<file path="src/rtl/switch_toggle_pkg.sv">
// rtl/switch_toggle_pkg.sv - shared types and constants for the switch toggle bank
package switch_toggle_pkg;

    typedef enum logic [1:0] {
        ST_IDLE      = 2'd0,
        ST_PRESSED   = 2'd1,
        ST_LONG_HELD = 2'd2
    } sw_state_t;

    localparam int EDGE_RELEASE = 0;
    localparam int EDGE_PRESS   = 1;

endpackage

</file>
<file path="src/rtl/switch_toggle_bank_if.sv">
// rtl/switch_toggle_bank_if.sv - switch/clear inputs and LED/event outputs of the toggle bank
interface switch_toggle_bank_if #(
    parameter int NUM_CH = 4
);
    logic [NUM_CH-1:0] i_Switch;
    logic              i_Clear;
    logic [NUM_CH-1:0] o_LED;
    logic [NUM_CH-1:0] o_Toggle_Pulse;
    logic [NUM_CH-1:0] o_Long_Press;

    modport master (
        output i_Switch,
        output i_Clear,
        input  o_LED,
        input  o_Toggle_Pulse,
        input  o_Long_Press
    );

    modport slave (
        input  i_Switch,
        input  i_Clear,
        output o_LED,
        output o_Toggle_Pulse,
        output o_Long_Press
    );
endinterface

</file>
<file path="src/rtl/switch_debounce_ch.sv">
// rtl/switch_debounce_ch.sv - two-flop synchroniser and counting debouncer for one switch
module switch_debounce_ch #(
    parameter int DEBOUNCE_LIMIT = 250000
) (
    input  logic i_Clk,
    input  logic i_Rst,
    input  logic i_Switch,
    output logic o_Debounced
);
    localparam int CW = $clog2(DEBOUNCE_LIMIT + 1);

    logic          sync_1;
    logic          sync_2;
    logic [CW-1:0] count;

    always_ff @(posedge i_Clk or posedge i_Rst) begin
        if (i_Rst) begin
            sync_1      <= 1'b0;
            sync_2      <= 1'b0;
            count       <= '0;
            o_Debounced <= 1'b0;
        end else begin
            sync_1 <= i_Switch;
            sync_2 <= sync_1;
            // Any cycle of agreement restarts the qualification window.
            if (sync_2 != o_Debounced) begin
                if (count == CW'(DEBOUNCE_LIMIT - 1)) begin
                    o_Debounced <= sync_2;
                    count       <= '0;
                end else begin
                    count <= count + 1'b1;
                end
            end else begin
                count <= '0;
            end
        end
    end
endmodule

</file>
<file path="src/rtl/switch_toggle_bank.sv">
// rtl/switch_toggle_bank.sv - multi-channel debounced toggle controller with long-press and clear
module switch_toggle_bank
    import switch_toggle_pkg::*;
#(
    parameter int NUM_CH           = 4,
    parameter int DEBOUNCE_LIMIT   = 250000,
    parameter int LONG_PRESS_LIMIT = 25000000,
    parameter int EDGE_MODE        = EDGE_RELEASE
) (
    input logic                i_Clk,
    input logic                i_Rst,
    switch_toggle_bank_if.slave bus
);
    localparam int HW = $clog2(LONG_PRESS_LIMIT + 1);

    logic [NUM_CH-1:0] led_r;
    logic [NUM_CH-1:0] toggle_r;
    logic [NUM_CH-1:0] long_r;

    assign bus.o_LED          = led_r;
    assign bus.o_Toggle_Pulse = toggle_r;
    assign bus.o_Long_Press   = long_r;

    for (genvar g = 0; g < NUM_CH; g++) begin : g_ch
        logic          deb;
        logic          deb_q;
        logic          rise;
        logic          fall;
        sw_state_t     state;
        logic [HW-1:0] hold;
        logic          led_q;
        logic          toggle_q;
        logic          long_q;

        switch_debounce_ch #(
            .DEBOUNCE_LIMIT(DEBOUNCE_LIMIT)
        ) u_debounce (
            .i_Clk      (i_Clk),
            .i_Rst      (i_Rst),
            .i_Switch   (bus.i_Switch[g]),
            .o_Debounced(deb)
        );

        assign rise        = deb & ~deb_q;
        assign fall        = ~deb & deb_q;
        assign led_r[g]    = led_q;
        assign toggle_r[g] = toggle_q;
        assign long_r[g]   = long_q;

        always_ff @(posedge i_Clk or posedge i_Rst) begin
            if (i_Rst) begin
                deb_q    <= 1'b0;
                state    <= ST_IDLE;
                hold     <= '0;
                led_q    <= 1'b0;
                toggle_q <= 1'b0;
                long_q   <= 1'b0;
            end else begin
                deb_q    <= deb;
                toggle_q <= 1'b0;
                long_q   <= 1'b0;
                case (state)
                    ST_IDLE: begin
                        if (rise) begin
                            state <= ST_PRESSED;
                            hold  <= '0;
                            if (EDGE_MODE == EDGE_PRESS) begin
                                led_q    <= ~led_q;
                                toggle_q <= 1'b1;
                            end
                        end
                    end
                    ST_PRESSED: begin
                        if (fall) begin
                            state <= ST_IDLE;
                            if (EDGE_MODE == EDGE_RELEASE) begin
                                led_q    <= ~led_q;
                                toggle_q <= 1'b1;
                            end
                        end else if (hold == HW'(LONG_PRESS_LIMIT - 1)) begin
                            state  <= ST_LONG_HELD;
                            long_q <= 1'b1;
                            led_q  <= 1'b0;
                        end else begin
                            hold <= hold + 1'b1;
                        end
                    end
                    ST_LONG_HELD: begin
                        // Release after a long press is swallowed.
                        if (fall) begin
                            state <= ST_IDLE;
                        end else if (hold != HW'(LONG_PRESS_LIMIT)) begin
                            hold <= hold + 1'b1;
                        end
                    end
                    default: state <= ST_IDLE;
                endcase
                // Clear wins over any toggle decided above in the same cycle.
                if (bus.i_Clear) begin
                    led_q    <= 1'b0;
                    toggle_q <= 1'b0;
                end
            end
        end
    end
endmodule

</file>
<file path="src/flat_wrapper.sv">
// flat-port wrapper written by rule: the top's interface ports become plain ports
module switch_toggle_bank_flat import switch_toggle_pkg::*;
#(
    parameter int NUM_CH           = 4,
    parameter int DEBOUNCE_LIMIT   = 250000,
    parameter int LONG_PRESS_LIMIT = 25000000,
    parameter int EDGE_MODE        = EDGE_RELEASE
)
  (i_Clk, i_Rst, bus_i_Switch, bus_i_Clear, bus_o_LED, bus_o_Toggle_Pulse, bus_o_Long_Press);
  switch_toggle_bank_if #(.NUM_CH(NUM_CH)) bus_i ();
  input logic i_Clk;
  input logic i_Rst;
  input wire logic [$bits(bus_i.i_Switch)-1:0] bus_i_Switch;
  input wire logic [$bits(bus_i.i_Clear)-1:0] bus_i_Clear;
  output wire logic [$bits(bus_i.o_LED)-1:0] bus_o_LED;
  output wire logic [$bits(bus_i.o_Toggle_Pulse)-1:0] bus_o_Toggle_Pulse;
  output wire logic [$bits(bus_i.o_Long_Press)-1:0] bus_o_Long_Press;
  assign bus_i.i_Switch = bus_i_Switch;
  assign bus_i.i_Clear = bus_i_Clear;
  assign bus_o_LED = bus_i.o_LED;
  assign bus_o_Toggle_Pulse = bus_i.o_Toggle_Pulse;
  assign bus_o_Long_Press = bus_i.o_Long_Press;
  switch_toggle_bank #(.NUM_CH(NUM_CH), .DEBOUNCE_LIMIT(DEBOUNCE_LIMIT), .LONG_PRESS_LIMIT(LONG_PRESS_LIMIT), .EDGE_MODE(EDGE_MODE)) u_core (.i_Clk(i_Clk), .i_Rst(i_Rst), .bus(bus_i));
endmodule
</file>
<file path="config.mk">
export PLATFORM = asap7
export DESIGN_NAME = switch_toggle_bank_flat
export DESIGN_NICKNAME = d
export VERILOG_FILES = /design/src/rtl/switch_toggle_pkg.sv /design/src/rtl/switch_toggle_bank_if.sv /design/src/rtl/switch_debounce_ch.sv /design/src/rtl/switch_toggle_bank.sv /design/src/flat_wrapper.sv
export SDC_FILE = /design/constraint.sdc
export NUM_CORES = 1
export LEC_CHECK = 0
export BUFFER_PORTS_ARGS = -buffer_cell BUFx2_ASAP7_75t_R
export CAP_MARGIN = 0
export CORE_MARGIN = 1.2
export CORE_UTILIZATION = 59
export CORNER = BC
export CTS_CLUSTER_DIAMETER = 25
export CTS_CLUSTER_SIZE = 20
export DETAILED_ROUTE_END_ITERATION = 8
export PLACE_DENSITY = 0.78
export SYNTH_ARGS = -nofsm -noshare
export SYNTH_HDL_FRONTEND = slang
export SYNTH_SLANG_ARGS = --single-unit
</file>
<file path="constraint.sdc">
# times in ps, capacitances in fF
create_clock -name i_Clk -period 520 [get_ports i_Clk]
set_input_delay 52 -clock i_Clk [delete_from_list [all_inputs] [get_ports i_Clk]]
set_output_delay 52 -clock i_Clk [all_outputs]
set_load 10 [all_outputs]
</file>
Word level (Yosys, flattened, before mapping)
Index checks and enable logic that the tools add are counted.
{"block": "totals", "inputBits": 7, "elab_cells": 244, "regBits": 208, "output_inout_bits": 12}
{"block": "op_classes", "add_sub_neg": 8, "eq_ne": 52, "n_mux": 92, "reduce_logical": 32, "bitwise_logic": 20}
{"cell": "25-bit two-way mux", "n": 20}
{"cell": "25-bit one-hot mux with 3 select lines", "n": 4}
{"cell": "18-bit two-way mux", "n": 8}
{"cell": "25-bit by 1-bit adder with 25-bit output (second input constant)", "n": 4}
{"cell": "25-bit == test (second input constant)", "n": 4}
{"cell": "25-bit inequality test (second input constant)", "n": 4}
{"cell": "18-bit by 1-bit adder with 18-bit output (second input constant)", "n": 4}
{"cell": "18-bit == test (second input constant)", "n": 4}
{"cell": "1-bit two-way mux", "n": 40}
{"cell": "2-bit two-way mux", "n": 16}
{"cell": "2-bit by 1-bit inequality test with 1-bit output (second input constant)", "n": 12}
{"cell": "2-bit inequality test (second input constant)", "n": 12}
{"cell": "2-bit one-hot mux with 3 select lines", "n": 4}
{"cell": "6-bit AND reduction", "n": 4}
{"cell": "3-bit nonzero test", "n": 8}
{"cell": "2-bit AND reduction", "n": 8}
{"cell": "3-bit by 1-bit inequality test with 1-bit output (second input constant)", "n": 4}
{"cell": "1-bit NOT", "n": 12}
{"cell": "3-bit AND reduction", "n": 4}
{"cell": "1-bit AND", "n": 8}
{"cell": "2-bit by 1-bit == test with 1-bit output (second input constant)", "n": 4}
{"cell": "2-bit == test (second input constant)", "n": 4}
{"cell": "2-bit logical NOT", "n": 4}
{"cell": "2-bit nonzero test", "n": 4}
{"cell": "1-bit inequality test", "n": 4}

Depth between registers and ports, before layout
Gate-level depths: netlist of run 1.
{"block": "depth", "depth_word": 5, "depth_mapped": 9, "ltp_nobuf": 6}

Cells and area by module
A second synthesis of run 1 with hierarchy kept.
{"block": "unflattened", "hier_cells": 1254, "area_unflattened_um2": 179.888}
{"module": "switch_toggle_bank", "instances": 1, "area_per_inst_um2": 119.410, "seq_area_each_um2": 47.006, "cells_each": 886}
{"module": "switch_debounce_ch", "instances": 4, "area_per_inst_um2": 15.119, "seq_area_each_um2": 7.961, "cells_each": 92}

Worst setup path before layout of run 1
No wires, ideal clock.
{"block": "synth_timing", "path_kind": "reg-to-reg", "startpoint": "reg u_core.g_ch[0].hold[1]", "endpoint": "reg u_core.g_ch[0].hold[23]", "setup_ps": 14.7, "synth_period_minus_slack_ps": 264.0, "path_stages_with_launch": 9, "required_time_ps": 505.3, "n_path_buf": 2, "slack_ps": 256.0, "t_arrival_ps": 249.3, "path_cell_list": "DFFASRHQNx1 -> OR4x1 -> BUFx6f -> OR4x2 -> OR4x1 -> BUFx6f -> OR5x1 -> OAI21x1 -> OA21x2"}
{"block": "synth_via", "elab_chain_len": 4, "word_cells_on_any_way": 11, "cone_classes": "1 x add/sub; 4 x eq/ne; 5 x mux; 1 x reduce/logical"}
{"element": "from (decl)", "line": "switch_toggle_bank.sv:30", "text": "logic [HW-1:0] hold;"}
{"element": "from (signal assigned)", "line": "switch_toggle_bank.sv:85", "text": "hold <= hold + 1'b1;"}
{"element": "from (signal assigned)", "line": "switch_toggle_bank.sv:93", "text": "hold <= hold + 1'b1;"}
{"element": "25-bit by 1-bit adder with 25-bit output", "line": "switch_toggle_bank.sv:85, switch_toggle_bank.sv:93"}
{"element": "25-bit two-way mux, on equally long branches", "line": "switch_toggle_bank.sv:92, switch_toggle_bank.sv:80"}
{"element": "25-bit two-way mux, on equally long branches", "line": "switch_toggle_bank.sv:90, switch_toggle_bank.sv:74"}
{"element": "25-bit one-hot mux with 3 select lines", "line": "switch_toggle_bank.sv:62", "text": "case (state)"}
Parallel ways exist; a longest one is shown, timed or not. The select of a mux whose other input is x is not followed.
A chain may end at the register's enable or synchronous reset.

Final worst setup path of run 1
{"block": "layout_timing", "startpoint": "reg u_core.g_ch[3].hold[0]", "endpoint": "reg u_core.g_ch[3].hold[11]"}
{"block": "layout_via", "elab_chain_len": 4, "word_cells_on_any_way": 11, "cone_classes": "1 x add/sub; 4 x eq/ne; 5 x mux; 1 x reduce/logical"}
{"element": "from (decl)", "line": "switch_toggle_bank.sv:30"}
{"element": "from (signal assigned)", "line": "switch_toggle_bank.sv:85"}
{"element": "from (signal assigned)", "line": "switch_toggle_bank.sv:93"}
{"element": "25-bit by 1-bit adder with 25-bit output", "line": "switch_toggle_bank.sv:85, switch_toggle_bank.sv:93"}
{"element": "25-bit two-way mux, on equally long branches", "line": "switch_toggle_bank.sv:92, switch_toggle_bank.sv:80"}
{"element": "25-bit two-way mux, on equally long branches", "line": "switch_toggle_bank.sv:90, switch_toggle_bank.sv:74"}
{"element": "25-bit one-hot mux with 3 select lines", "line": "switch_toggle_bank.sv:62"}
Parallel ways exist; a longest one is shown, timed or not. The select of a mux whose other input is x is not followed.

==> results of run 1 <==
## routing by layer
layer / global-route usage (%) / vias up
M4: 1.25 / 31
M1: - / 4351
M5: 1.12 / 0
M6: 0 / 0
M7: 0 / -
M3: 19.0 / 517
M2: 21.5 / 6470
## cell type report
type	instances	area share, %
multi-input combinational	791	43.8
sequential	208	43.0
tie	208	4.96
inverter	141	3.38
tap	124	1.97
timing repair buffer	31	1.42
clock buffer	15	1.31
clock inverter	1	0.175
## through the flow
| stage | util (%) | cells |
|---|---|---|
| after floorplan | - | 1408 |
| after global placement | 63.5 | 1493 |
| after detailed placement | 63.6 | 1494 |
| after CTS | 64.8 | 1519 |
| after global routing | 64.8 | 1519 |
| final | 64.8 | 1519 |
## report_power, final
part | internal, mW | switching (mW)
Sequential | 0.338 | 0.00479
Combinational | 0.0106 | 0.0330
Clock | 0.121 | 0.185
Total | 0.469 | 0.223
## cell families after synthesis
family / count (synthesis) / synth area share, %
AOI/OAI and AO/OA: 266 / 17.5
and+or+nand+nor: 501 / 27.4
other: 1 / 0.0257
buffers and inverters: 201 / 6.38
DFF: 208 / 46.4
xor gates and xnor gates: 24 / 2.26
## worst max path at each step
stage | from | endpoint | slack (ps) | depth (start not counted)
5_1_grt | u_core.g_ch[3].hold[0] | u_core.g_ch[3].hold[18] | 185 | 6
3_3_place_gp | u_core.g_ch[3].hold[0] | u_core.g_ch[3].hold[11] | 205 | 6
3_5_place_dp | u_core.g_ch[3].hold[0] | u_core.g_ch[3].hold[18] | 201 | 6
4_1_cts | u_core.g_ch[3].hold[0] | u_core.g_ch[3].hold[18] | 198 | 6
6_report | u_core.g_ch[3].hold[0] | u_core.g_ch[3].hold[11] | 193 | 6
2_1_floorplan | i_Rst | u_core.g_ch[0].deb_q | 74 | 1
## state kept, by name, summed over array words and instances, names as in the netlist
| register | cells |
|---|---|
| u_core.g_ch.deb_q | 4 |
| u_core.g_ch.hold | 100 |
| u_core.g_ch.led_q | 4 |
| u_core.g_ch.long_q | 4 |
| u_core.g_ch.state | 8 |
| u_core.g_ch.toggle_q | 4 |
| u_core.g_ch.u_debounce.count | 72 |
| u_core.g_ch.u_debounce.o_Debounced | 4 |
| u_core.g_ch.u_debounce.sync_1 | 4 |
| u_core.g_ch.u_debounce.sync_2 | 4 |
## cells in the final DEF (no fill, tap or decap), drive strengths merged, types with 36 or more instances in the layout
| master | instances |
|---|---|
| DFFASRHQN | 208 |
| TIEHI | 208 |
| INV | 141 |
| AND3 | 89 |
| AO21 | 89 |
| OR3 | 83 |
| NAND2 | 73 |
| OAI21 | 64 |
| OR2 | 50 |
| OA21 | 49 |
| OR4 | 48 |
| BUF | 46 |
| AND2 | 44 |
| AND4 | 39 |
| NOR2 | 36 |
## synth_stat cells (all sizes together)
| cell type | n | share of area (%) |
|---|---|---|
| BUF | 60 | 2.8 |
| DFFASRHQN | 208 | 46 |
| NAND3 | 3 | 0.28 |
| AND3 | 89 | 4.6 |
| OAI22 | 6 | 0.51 |
| AO31 | 2 | 0.27 |
| AO221 | 1 | 0.086 |
| AND2 | 44 | 2.3 |
| INV | 141 | 3.6 |
| AND5 | 7 | 0.48 |
| AOI211 | 4 | 0.41 |
| OR5 | 23 | 1.6 |
| NAND2 | 73 | 3.8 |
| NOR2 | 36 | 1.9 |
| OA22 | 1 | 0.086 |
| TIEHI | 1 | 0.026 |
| NOR3 | 6 | 0.57 |
| AOI21 | 7 | 0.48 |
| OR3 | 83 | 4.3 |
| OAI21 | 64 | 4.4 |
| OA21 | 49 | 2.9 |
| XOR2 | 21 | 2.0 |
| AO21 | 89 | 4.6 |
| OA31 | 8 | 1.0 |
| AOI221 | 1 | 0.12 |
| OR2 | 50 | 2.6 |
| AO22 | 22 | 1.7 |
| OA211 | 5 | 0.34 |
| AO32 | 2 | 0.14 |
| AND4 | 39 | 2.3 |
| OR4 | 48 | 2.9 |
| XNOR2 | 3 | 0.28 |
| AOI22 | 5 | 0.43 |
## what timing repair did
item,4_1_cts,5_1_grt
endpoints found under the setup margin,0,0
hold buffers,9,0
hold endpoints to repair,6,0
## worst max-delay path: cells and delay by family (launching register included)
family / cells / cell delay (ps)
and+or+nand+nor: 4 / 165
DFF: 1 / 65
AOI/OAI and AO/OA: 2 / 76
==> flow_summary.json, run 1 <==
{
  "num_rows": 62,
  "critPathKind": "reg2reg",
  "grt_pass1_vias": 10300,
  "r2r-start": "u_core.g_ch[3].hold[0]",
  "drc": 0,
  "io_pins": 19,
  "crit_chain": "OR4x1, NOR3x1, AND3x1, AOI22x1, NAND2x1, OA31x2",
  "first_iter_violations": 304,
  "ys_warn_count": 1,
  "h-tree-depth": 1,
  "syn_avg_cell_area_sq_um": 0.142,
  "dp_hpwl_microns": 1810,
  "hold_path.class": "in2async",
  "drv_cap": 0,
  "p_total_uw": 692,
  "critPathMaxFanout": 19,
  "final_layout_size_suffix_gt1_share_pct": 16.7,
  "p_per_area_nw_per_um2": 3770,
  "cts-root-buf": "BUFx4",
  "insertion_delay_ps": 68,
  "grt_use_total_pct": 8.79,
  "die_area_sq_um": 375,
  "final_max_slew_viol_count": 0,
  "fin_tns_setup_ps": 0,
  "vias": 11400,
  "multiInputGateArea_sq_um": 80.3,
  "routabilityCongestion": 0.526,
  "antenna_cells": 0,
  "drt.antenna.violating_nets": 0,
  "clk_path_buf_depth": 3,
  "period_needed_ps": 327,
  "worstRegToRegCells": 6,
  "ctsResizeCount": 0,
  "die_w_microns": 19.4,
  "nFillCells": 1493,
  "status": "finished, final reports clean",
  "m2_length_microns": 1050,
  "final_area_sq_um": 183,
  "fin_hold_ws_ps": 4.20,
  "r2r_end": "u_core.g_ch[3].hold[11]",
  "yosys_register_bits": 208,
  "start_kind": "flip-flop",
  "drtPass1Iterations": 4,
  "placed_area_sq_um": 180,
  "clk_pin_slew_ps": 18,
  "finalCritPeriodShare_pct": 62.8,
  "syn_inst": 1201,
  "top_layer_used": "M5",
  "reg2reg_setup_slack_ps": 193,
  "wirelength_microns": 2690,
  "grt_max_degree": 54,
  "wire_per_inst_microns": 1.77,
  "cp.required_ps": 574,
  "nets": 1402,
  "ys_types": 38,
  "cpPeakStageDelay_ps": 65,
  "power_leakage_nw": 85.9,
  "worst_pin_slew_ps": 203,
  "grt-ovfl-total": 0,
  "vias_per_cell": 7.48,
  "floorplan.initialDensity_pct": 60.1,
  "cts_sinks": 208,
  "cts_tree": "built",
  "place_worst_setup_slack_ps": 201,
  "ys_seq_area_share_pct": 46.4,
  "seq_area_sq_um": 78.8,
  "grt_pass1_wl_microns": 4600,
  "final-hold-violation-count": 0,
  "wl_m4_microns": 203,
  "critPathSlowestCell": "DFFASRHQNx1",
  "critPathCaptureType": "flip-flop",
  "max_slew_margin_pct": 36.7,
  "final-setup-viol-count": 0,
  "fin_skew_ps": 5.09,
  "cts_setup_buffers": 0,
  "arrival_ps": 380,
  "netlist_area_sq_um": 170,
  "rsz0062_at_grt": "no",
  "port-buffer-count": 18,
  "ir_drop_v": 0.00193,
  "syn2layout_area_growth_pct": 7.85,
  "dr_wl_m3_microns": 1410,
  "numCtsBuffers": 14,
  "fmax_mhz": 3060,
  "die_h_microns": 19.4,
  "setup_ws_ps": 193,
  "core_area_sq_um": 283
}
No activity file was read; power rests on OpenSTA's default activity.
==> inputs of run 2 (changes only) <==
- ABC_AREA: not set -> 1
- CORE_UTILIZATION: 59 -> 58
- PLACE_DENSITY: 0.78 -> 0.79
- clock period: 520 -> 270 ps (I/O delays scaled with it)
==> run 2 against run 1 <==
Setup slack worse by 170 ps; register-to-register slack worse by 170 ps; hold slack worse by 0.22 ps; largest cell class unchanged.
==> flow_summary.json, run 2 <==
{
  "status": "finished, final reports clean",
  "seq_power_share_pct": 48.8,
  "ctsResizeCount": 0,
  "pwr-share-comb_pct": 6.8,
  "vias": 13600,
  "critPathCaptureType": "flip-flop",
  "crit_family": "buffers and inverters",
  "cts_sinks": 208,
  "start_kind": "flip-flop",
  "period_needed_ps": 243,
  "drtPass1Iterations": 4,
  "die_h_microns": 21.3,
  "cts_setup_buffers": 0,
  "clk_path_buf_depth": 3,
  "final-hold-violation-count": 0,
  "core_area_sq_um": 351,
  "cpPeakStageDelay_ps": 51,
  "p_per_area_nw_per_um2": 6000,
  "fin_skew_ps": 5.05,
  "num_rows": 69,
  "crit_chain": "INVx1, NAND3x1, NOR3x1, NAND2x1, AOI21x1, BUFx3, OAI21x1, OAI21x1",
  "rsz0062_at_grt": "no",
  "worst_pin_slew_ps": 121,
  "hold_buffers": 21,
  "port-buffer-count": 18,
  "grt_pass1_wl_microns": 5770,
  "insertion_delay_ps": 67,
  "synthArstFlopShare_pct": 100,
  "critPathKind": "reg2reg",
  "top_regs": "u_core.g_ch.hold x100, u_core.g_ch.u_debounce.count x72, u_core.g_ch.state x8",
  "internal-power_uw": 903,
  "nFillCells": 1909,
  "nets": 1840,
  "ir_drop_v": 0.00352,
  "cp.required_ps": 328,
  "fin_tns_setup_ps": 0,
  "clk_pin_slew_ps": 18,
  "swShare_pct": 32.7,
  "first_iter_violations": 224,
  "critPathMaxFanout": 26,
  "wirelength_microns": 3380,
  "floorplan.initialDensity_pct": 59.0,
  "numCtsBuffers": 14,
  "yosysTopAreaCell": "DFFASRHQNx1",
  "grt_pass1_vias": 12600,
  "finalCritPeriodShare_pct": 89.9,
  "grt_use_m4_pct": 1.01,
  "fin_hold_ws_ps": 3.98,
  "antenna_cells": 0,
  "critPathBufInv": 2,
  "routabilityCongestion": 0.552,
  "ys_types": 34,
  "max_slew_margin_pct": 62.3,
  "hold_path.class": "in2reg",
  "die_area_sq_um": 454,
  "io_pins": 19,
  "use_m2_pct": 21.9,
  "final_util_pct": 63.7,
  "netlist_area_sq_um": 207,
  "power_leakage_nw": 107,
  "drc": 0,
  "grt_util_m3_pct": 19.9,
  "drv_cap": 0,
  "cts_tree": "built",
  "crit_top_cell": "OAI21x1",
  "h-tree-depth": 1,
  "syn_avg_cell_area_sq_um": 0.130,
  "p_total_mw": 1.34,
  "die_w_microns": 21.3,
  "layout_common_cells": "241 x INVx1, 241 x OAI21x1, 208 x DFFASRHQNx1, 208 x TIEHIx1, 205 x NAND2x1",
  "final-setup-viol-count": 0,
  "synth_top_cell_area_share_pct": 38.1,
  "ys_seq_area_share_pct": 38.1,
  "ys_warn_count": 1,
  "setup_ws_ps": 27.4,
  "dp_hpwl_microns": 2480,
  "grt.busiest_layer": "M2",
  "fmax_mhz": 4120,
  "yosys_register_bits": 208,
  "wire_per_inst_microns": 1.72,
  "grt_max_degree": 64,
  "final_layout_size_suffix_gt1_share_pct": 13.1,
  "synth_commonest_cells": "242 x INVx1, 241 x OAI21x1, 208 x DFFASRHQNx1",
  "synthTopCellsByArea": "DFFASRHQNx1 38%, OAI21x1 14%, NAND2x1 8.7%",
  "reg2reg_setup_slack_ps": 27,
  "grt-ovfl-total": 0,
  "largest_reg_flops": 100,
  "grt_use_total_pct": 9.05,
  "cts-root-buf": "BUFx4",
  "vias_per_cell": 6.90,
  "critPathSlowestCell": "DFFASRHQNx1",
  "power_switching_uw": 439,
  "place_worst_setup_slack_ps": 35.3,
  "clkPwrFrac_pct": 44.3,
  "yosysMostFrequentCell": "INVx1",
  "regMostFlops": "u_core.g_ch.hold",
  "drt.antenna.violating_nets": 0,
  "synthFlopType": "DFFASRHQNx1",
  "final_max_slew_viol_count": 0,
  "syn2layout_area_growth_pct": 7.99,
  "syn_inst": 1597,
  "arrival_ps": 301
}
==> run 2: changes by cell type after synthesis, moves of 41 or more <==
cell	before	now
AOI21x1	7	48
INVx1	141	242
NAND2x1	73	205
NOR2x1	36	187
OAI21x1	64	241
OR2x2	50	8
OR3x1	82	12
==> run 2: final cells by class <==
cell class | instances | area, sq um | area share, %
Clock buffer | 15 | 2.41 | 1.08
Clock inverter | 1 | 0.321 | 0.143
Inverter | 261 | 11.8 | 5.28
Multi-Input combinational cell | 1077 | 112 | 50.0
Sequential cell | 208 | 78.8 | 35.2
Tap cell | 138 | 4.02 | 1.80
Tie cell | 208 | 9.10 | 4.07
Timing Repair Buffer | 63 | 5.41 | 2.42
==> run 2: layer usage <==
metal,wire (microns),vias to the layer above
M6,0,0
M3,1810,566
M7,0,-
M4,235,35
M5,39,0
M2,1300,7633
M1,-,5363
==> run 2: logic make-up (layout without fill, tap and decap cells) <==
| logic type | after synthesis | count (layout) | synth area share, % |
|---|---|---|---|
| AO/OA/AOI/OAI | 373 | 373 | 20.0 |
| AND/OR/NAND/NOR | 666 | 666 | 31.0 |
| buffers and inverters | 311 | 340 | 7.95 |
| other | 1 | 208 | 0.0211 |
| XOR/XNOR | 38 | 38 | 2.94 |
| flip-flops | 208 | 208 | 38.1 |
==> run 2: per-stage QoR <==
step | std cells | cell area, sq um
floorplan | 1804 | 216
global placement | 1934 | 219
detailed placement | 1934 | 219
CTS | 1971 | 224
global route | 1971 | 224
finish | 1971 | 224
==> run 2: worst register-to-register path, delay by kind of cell, from the launching register on <==
kind | cells | stage delay, ps
buffers and inverters | 2 | 67
AND/OR/NAND/NOR | 3 | 66
flip-flops | 1 | 51
AO/OA/AOI/OAI | 3 | 51
==> run 2: path summary, 6_finish.rpt <==
check,start,cells past startpoint,end
worst max-delay path,u_core.g_ch[3].hold[20],8,u_core.g_ch[3].hold[15]
worst min-delay path,bus_i_Switch[2],5,u_core.g_ch[2].u_debounce.sync_1
worst max register to register,u_core.g_ch[3].hold[20],8,u_core.g_ch[3].hold[15]
max in group asynchronous,i_Rst,5,u_core.g_ch[3].hold[9]
min in group asynchronous,i_Rst,4,u_core.g_ch[0].hold[13]
worst min register to register,u_core.g_ch[1].u_debounce.sync_1,1,u_core.g_ch[1].u_debounce.sync_2
==> run 2: power groups by stage <==
| stage | clock, mW | combinational [mW] | sequential, mW |
|---|---|---|---|
| floorplan | 0 | 0.0705 | 0.674 |
| global placement | 0 | 0.0838 | 0.674 |
| detailed placement | 0 | 0.0843 | 0.675 |
| CTS | 0.605 | 0.0910 | 0.656 |
| global route | 0.634 | 0.0990 | 0.655 |
| finish | 0.595 | 0.0919 | 0.655 |
==> inputs of run 3 (changes only) <==
- CORE_UTILIZATION: 58 -> 50
- PLACE_DENSITY: 0.79 -> 0.7
==> run 3 against run 2 <==
Power up 0.32%; die area up 14%; sequential power about the same; first-iteration DRC count up 32%; critical path type unchanged; critical endpoint is now u_core.g_ch[1].hold[8]; largest power group unchanged; highest routed layer unchanged.
==> flow_summary.json, run 3 (same netlist as run 2, synthesis figures left out) <==
{
  "status": "finished, final reports clean",
  "floorplan.initialDensity_pct": 51.1,
  "final_max_slew_viol_count": 0,
  "cts-root-buf": "BUFx4",
  "seq_area_sq_um": 78.8,
  "syn2layout_area_growth_pct": 8.24,
  "grt_use_total_pct": 8.27,
  "cts_tree": "built",
  "core_area_sq_um": 406,
  "die_h_microns": 22.8,
  "max_slew_margin_pct": 59.8,
  "io_pins": 19,
  "worst_pin_slew_ps": 129,
  "cts_sinks": 208,
  "dp_hpwl_microns": 2530,
  "insertion_delay_ps": 69,
  "critPathKind": "reg2reg",
  "die_area_sq_um": 518,
  "wire_per_inst_microns": 1.75,
  "grt_max_degree": 61,
  "first_iter_violations": 296,
  "clk_path_buf_depth": 3,
  "numCtsBuffers": 14,
  "cts_setup_buffers": 0,
  "largest_reg_flops": 100,
  "power_leakage_nw": 107,
  "nets": 1845,
  "grt-ovfl-total": 0,
  "num_rows": 74,
  "regMostFlops": "u_core.g_ch.hold",
  "period_needed_ps": 245,
  "grt_pass1_wl_microns": 5920,
  "final-hold-violation-count": 0,
  "top_regs": "u_core.g_ch.hold x100, u_core.g_ch.u_debounce.count x72, u_core.g_ch.state x8",
  "m2_length_microns": 1400,
  "start_kind": "flip-flop",
  "hold_path.class": "in2reg",
  "die_w_microns": 22.8,
  "arrival_ps": 300,
  "dp_cells": 1947,
  "drtPass1Iterations": 4,
  "vias_per_cell": 6.81,
  "fin_hold_ws_ps": 3.97,
  "critPathMaxFanout": 17,
  "p_per_area_nw_per_um2": 6000,
  "nFillCells": 2226,
  "vias": 13500,
  "final-setup-viol-count": 0,
  "port-buffer-count": 18,
  "fin_skew_ps": 6.02,
  "ir_drop_v": 0.00311,
  "wirelength_microns": 3470,
  "wl_m4_microns": 202,
  "grt_pass1_vias": 13000,
  "routabilityCongestion": 0.547,
  "fmax_mhz": 4070,
  "finalCritPeriodShare_pct": 90.9,
  "h-tree-depth": 1,
  "layout_common_cells": "241 x INVx1, 241 x OAI21x1, 208 x DFFASRHQNx1, 208 x TIEHIx1, 205 x NAND2x1",
  "cp.required_ps": 324,
  "final_layout_size_suffix_gt1_share_pct": 13.3,
  "antenna_cells": 0,
  "drv_cap": 0,
  "dr_wl_m3_microns": 1820,
  "rsz0062_at_grt": "no",
  "critPathCaptureType": "flip-flop",
  "multiInputGateArea_sq_um": 112,
  "layout.cells.non_filler": 1986,
  "drc": 0,
  "drt.antenna.violating_nets": 0,
  "clk_pin_slew_ps": 19,
  "fin_tns_setup_ps": 0
}
==> run 3: changes by cell type in the layout (fill, tap and decap cells not counted) <==
| cell | change |
|---|---|
| BUFx3 | +6 |
| BUFx6f | -3 |
| BUFx2 | +2 |
==> run 3: cell type report <==
cell class              instances  area share, %
clock buffers                  15           1.07
clock inverters                 1          0.143
inverters                     261           5.27
multi-input cells            1077           49.9
flip-flops and latches        208           35.2
well taps                     148           1.92
tie cells                     208           4.06
repair buffers                 68           2.52
==> run 3: stage by stage <==
step | cell area [sq um] | power (mW) | util, % | worst slack [ps]
after global routing | 224 | 1.40 | 55.3 | 17.5
final | 224 | 1.35 | 55.3 | 24.5
after floorplan | 216 | 0.745 | - | 43.9
after global placement | 220 | 0.759 | 54.2 | 33.7
after detailed placement | 220 | 0.759 | 54.2 | 32.9
after CTS | 224 | 1.36 | 55.2 | 29.2
==> run 3: critical path: stages (launching register included) <==
cell and delay, ps:
DFFASRHQNx1 55, NOR2x1 28, NAND2x2 18, NOR3x1 22, NAND3x1 16, AOI21x1 13, BUFx3 35, NOR2x1 19
NAND2x1 9, NAND2x1 8
==> run 3: worst paths after layout <==
kind,startpoint,end,slack (ps),depth (start not counted)
worst max-delay path,u_core.g_ch[1].hold[18],u_core.g_ch[1].hold[8],25,9
worst min-delay path,bus_i_Switch[2],u_core.g_ch[2].u_debounce.sync_1,4,5
worst max register to register,u_core.g_ch[1].hold[18],u_core.g_ch[1].hold[8],25,9
worst min register to register,u_core.g_ch[2].u_debounce.sync_1,u_core.g_ch[2].u_debounce.sync_2,31,1
max in group asynchronous,i_Rst,u_core.g_ch[0].hold[18],184,5
min in group asynchronous,i_Rst,u_core.g_ch[3].u_debounce.count[14],4,4
==> run 3: timing repair <==
item                       4_1_cts  5_1_grt
setup endpoints to repair        0        0
hold buffers                    21        2
hold endpoints to repair        66        2
resized for setup                0        0
==> run 3: power by group <==
part | leakage [nW] | internal, mW | switching, mW | total (mW)
clock | 2.19 | 0.234 | 0.366 | 0.600
combinational | 84.1 | 0.0213 | 0.0710 | 0.0924
sequential | 20.9 | 0.648 | 0.00599 | 0.654
==> run 3: per-layer routing <==
metal / share of wire [%] / up-vias / GRT usage, %
M7: 0 / - / 0
M6: 0 / 0 / 0
M5: 1.5 / 0 / 0.952
M4: 5.8 / 35 / 0.964
M3: 52 / 459 / 18.0
M2: 40 / 7667 / 20.0
M1: - / 5373 / -
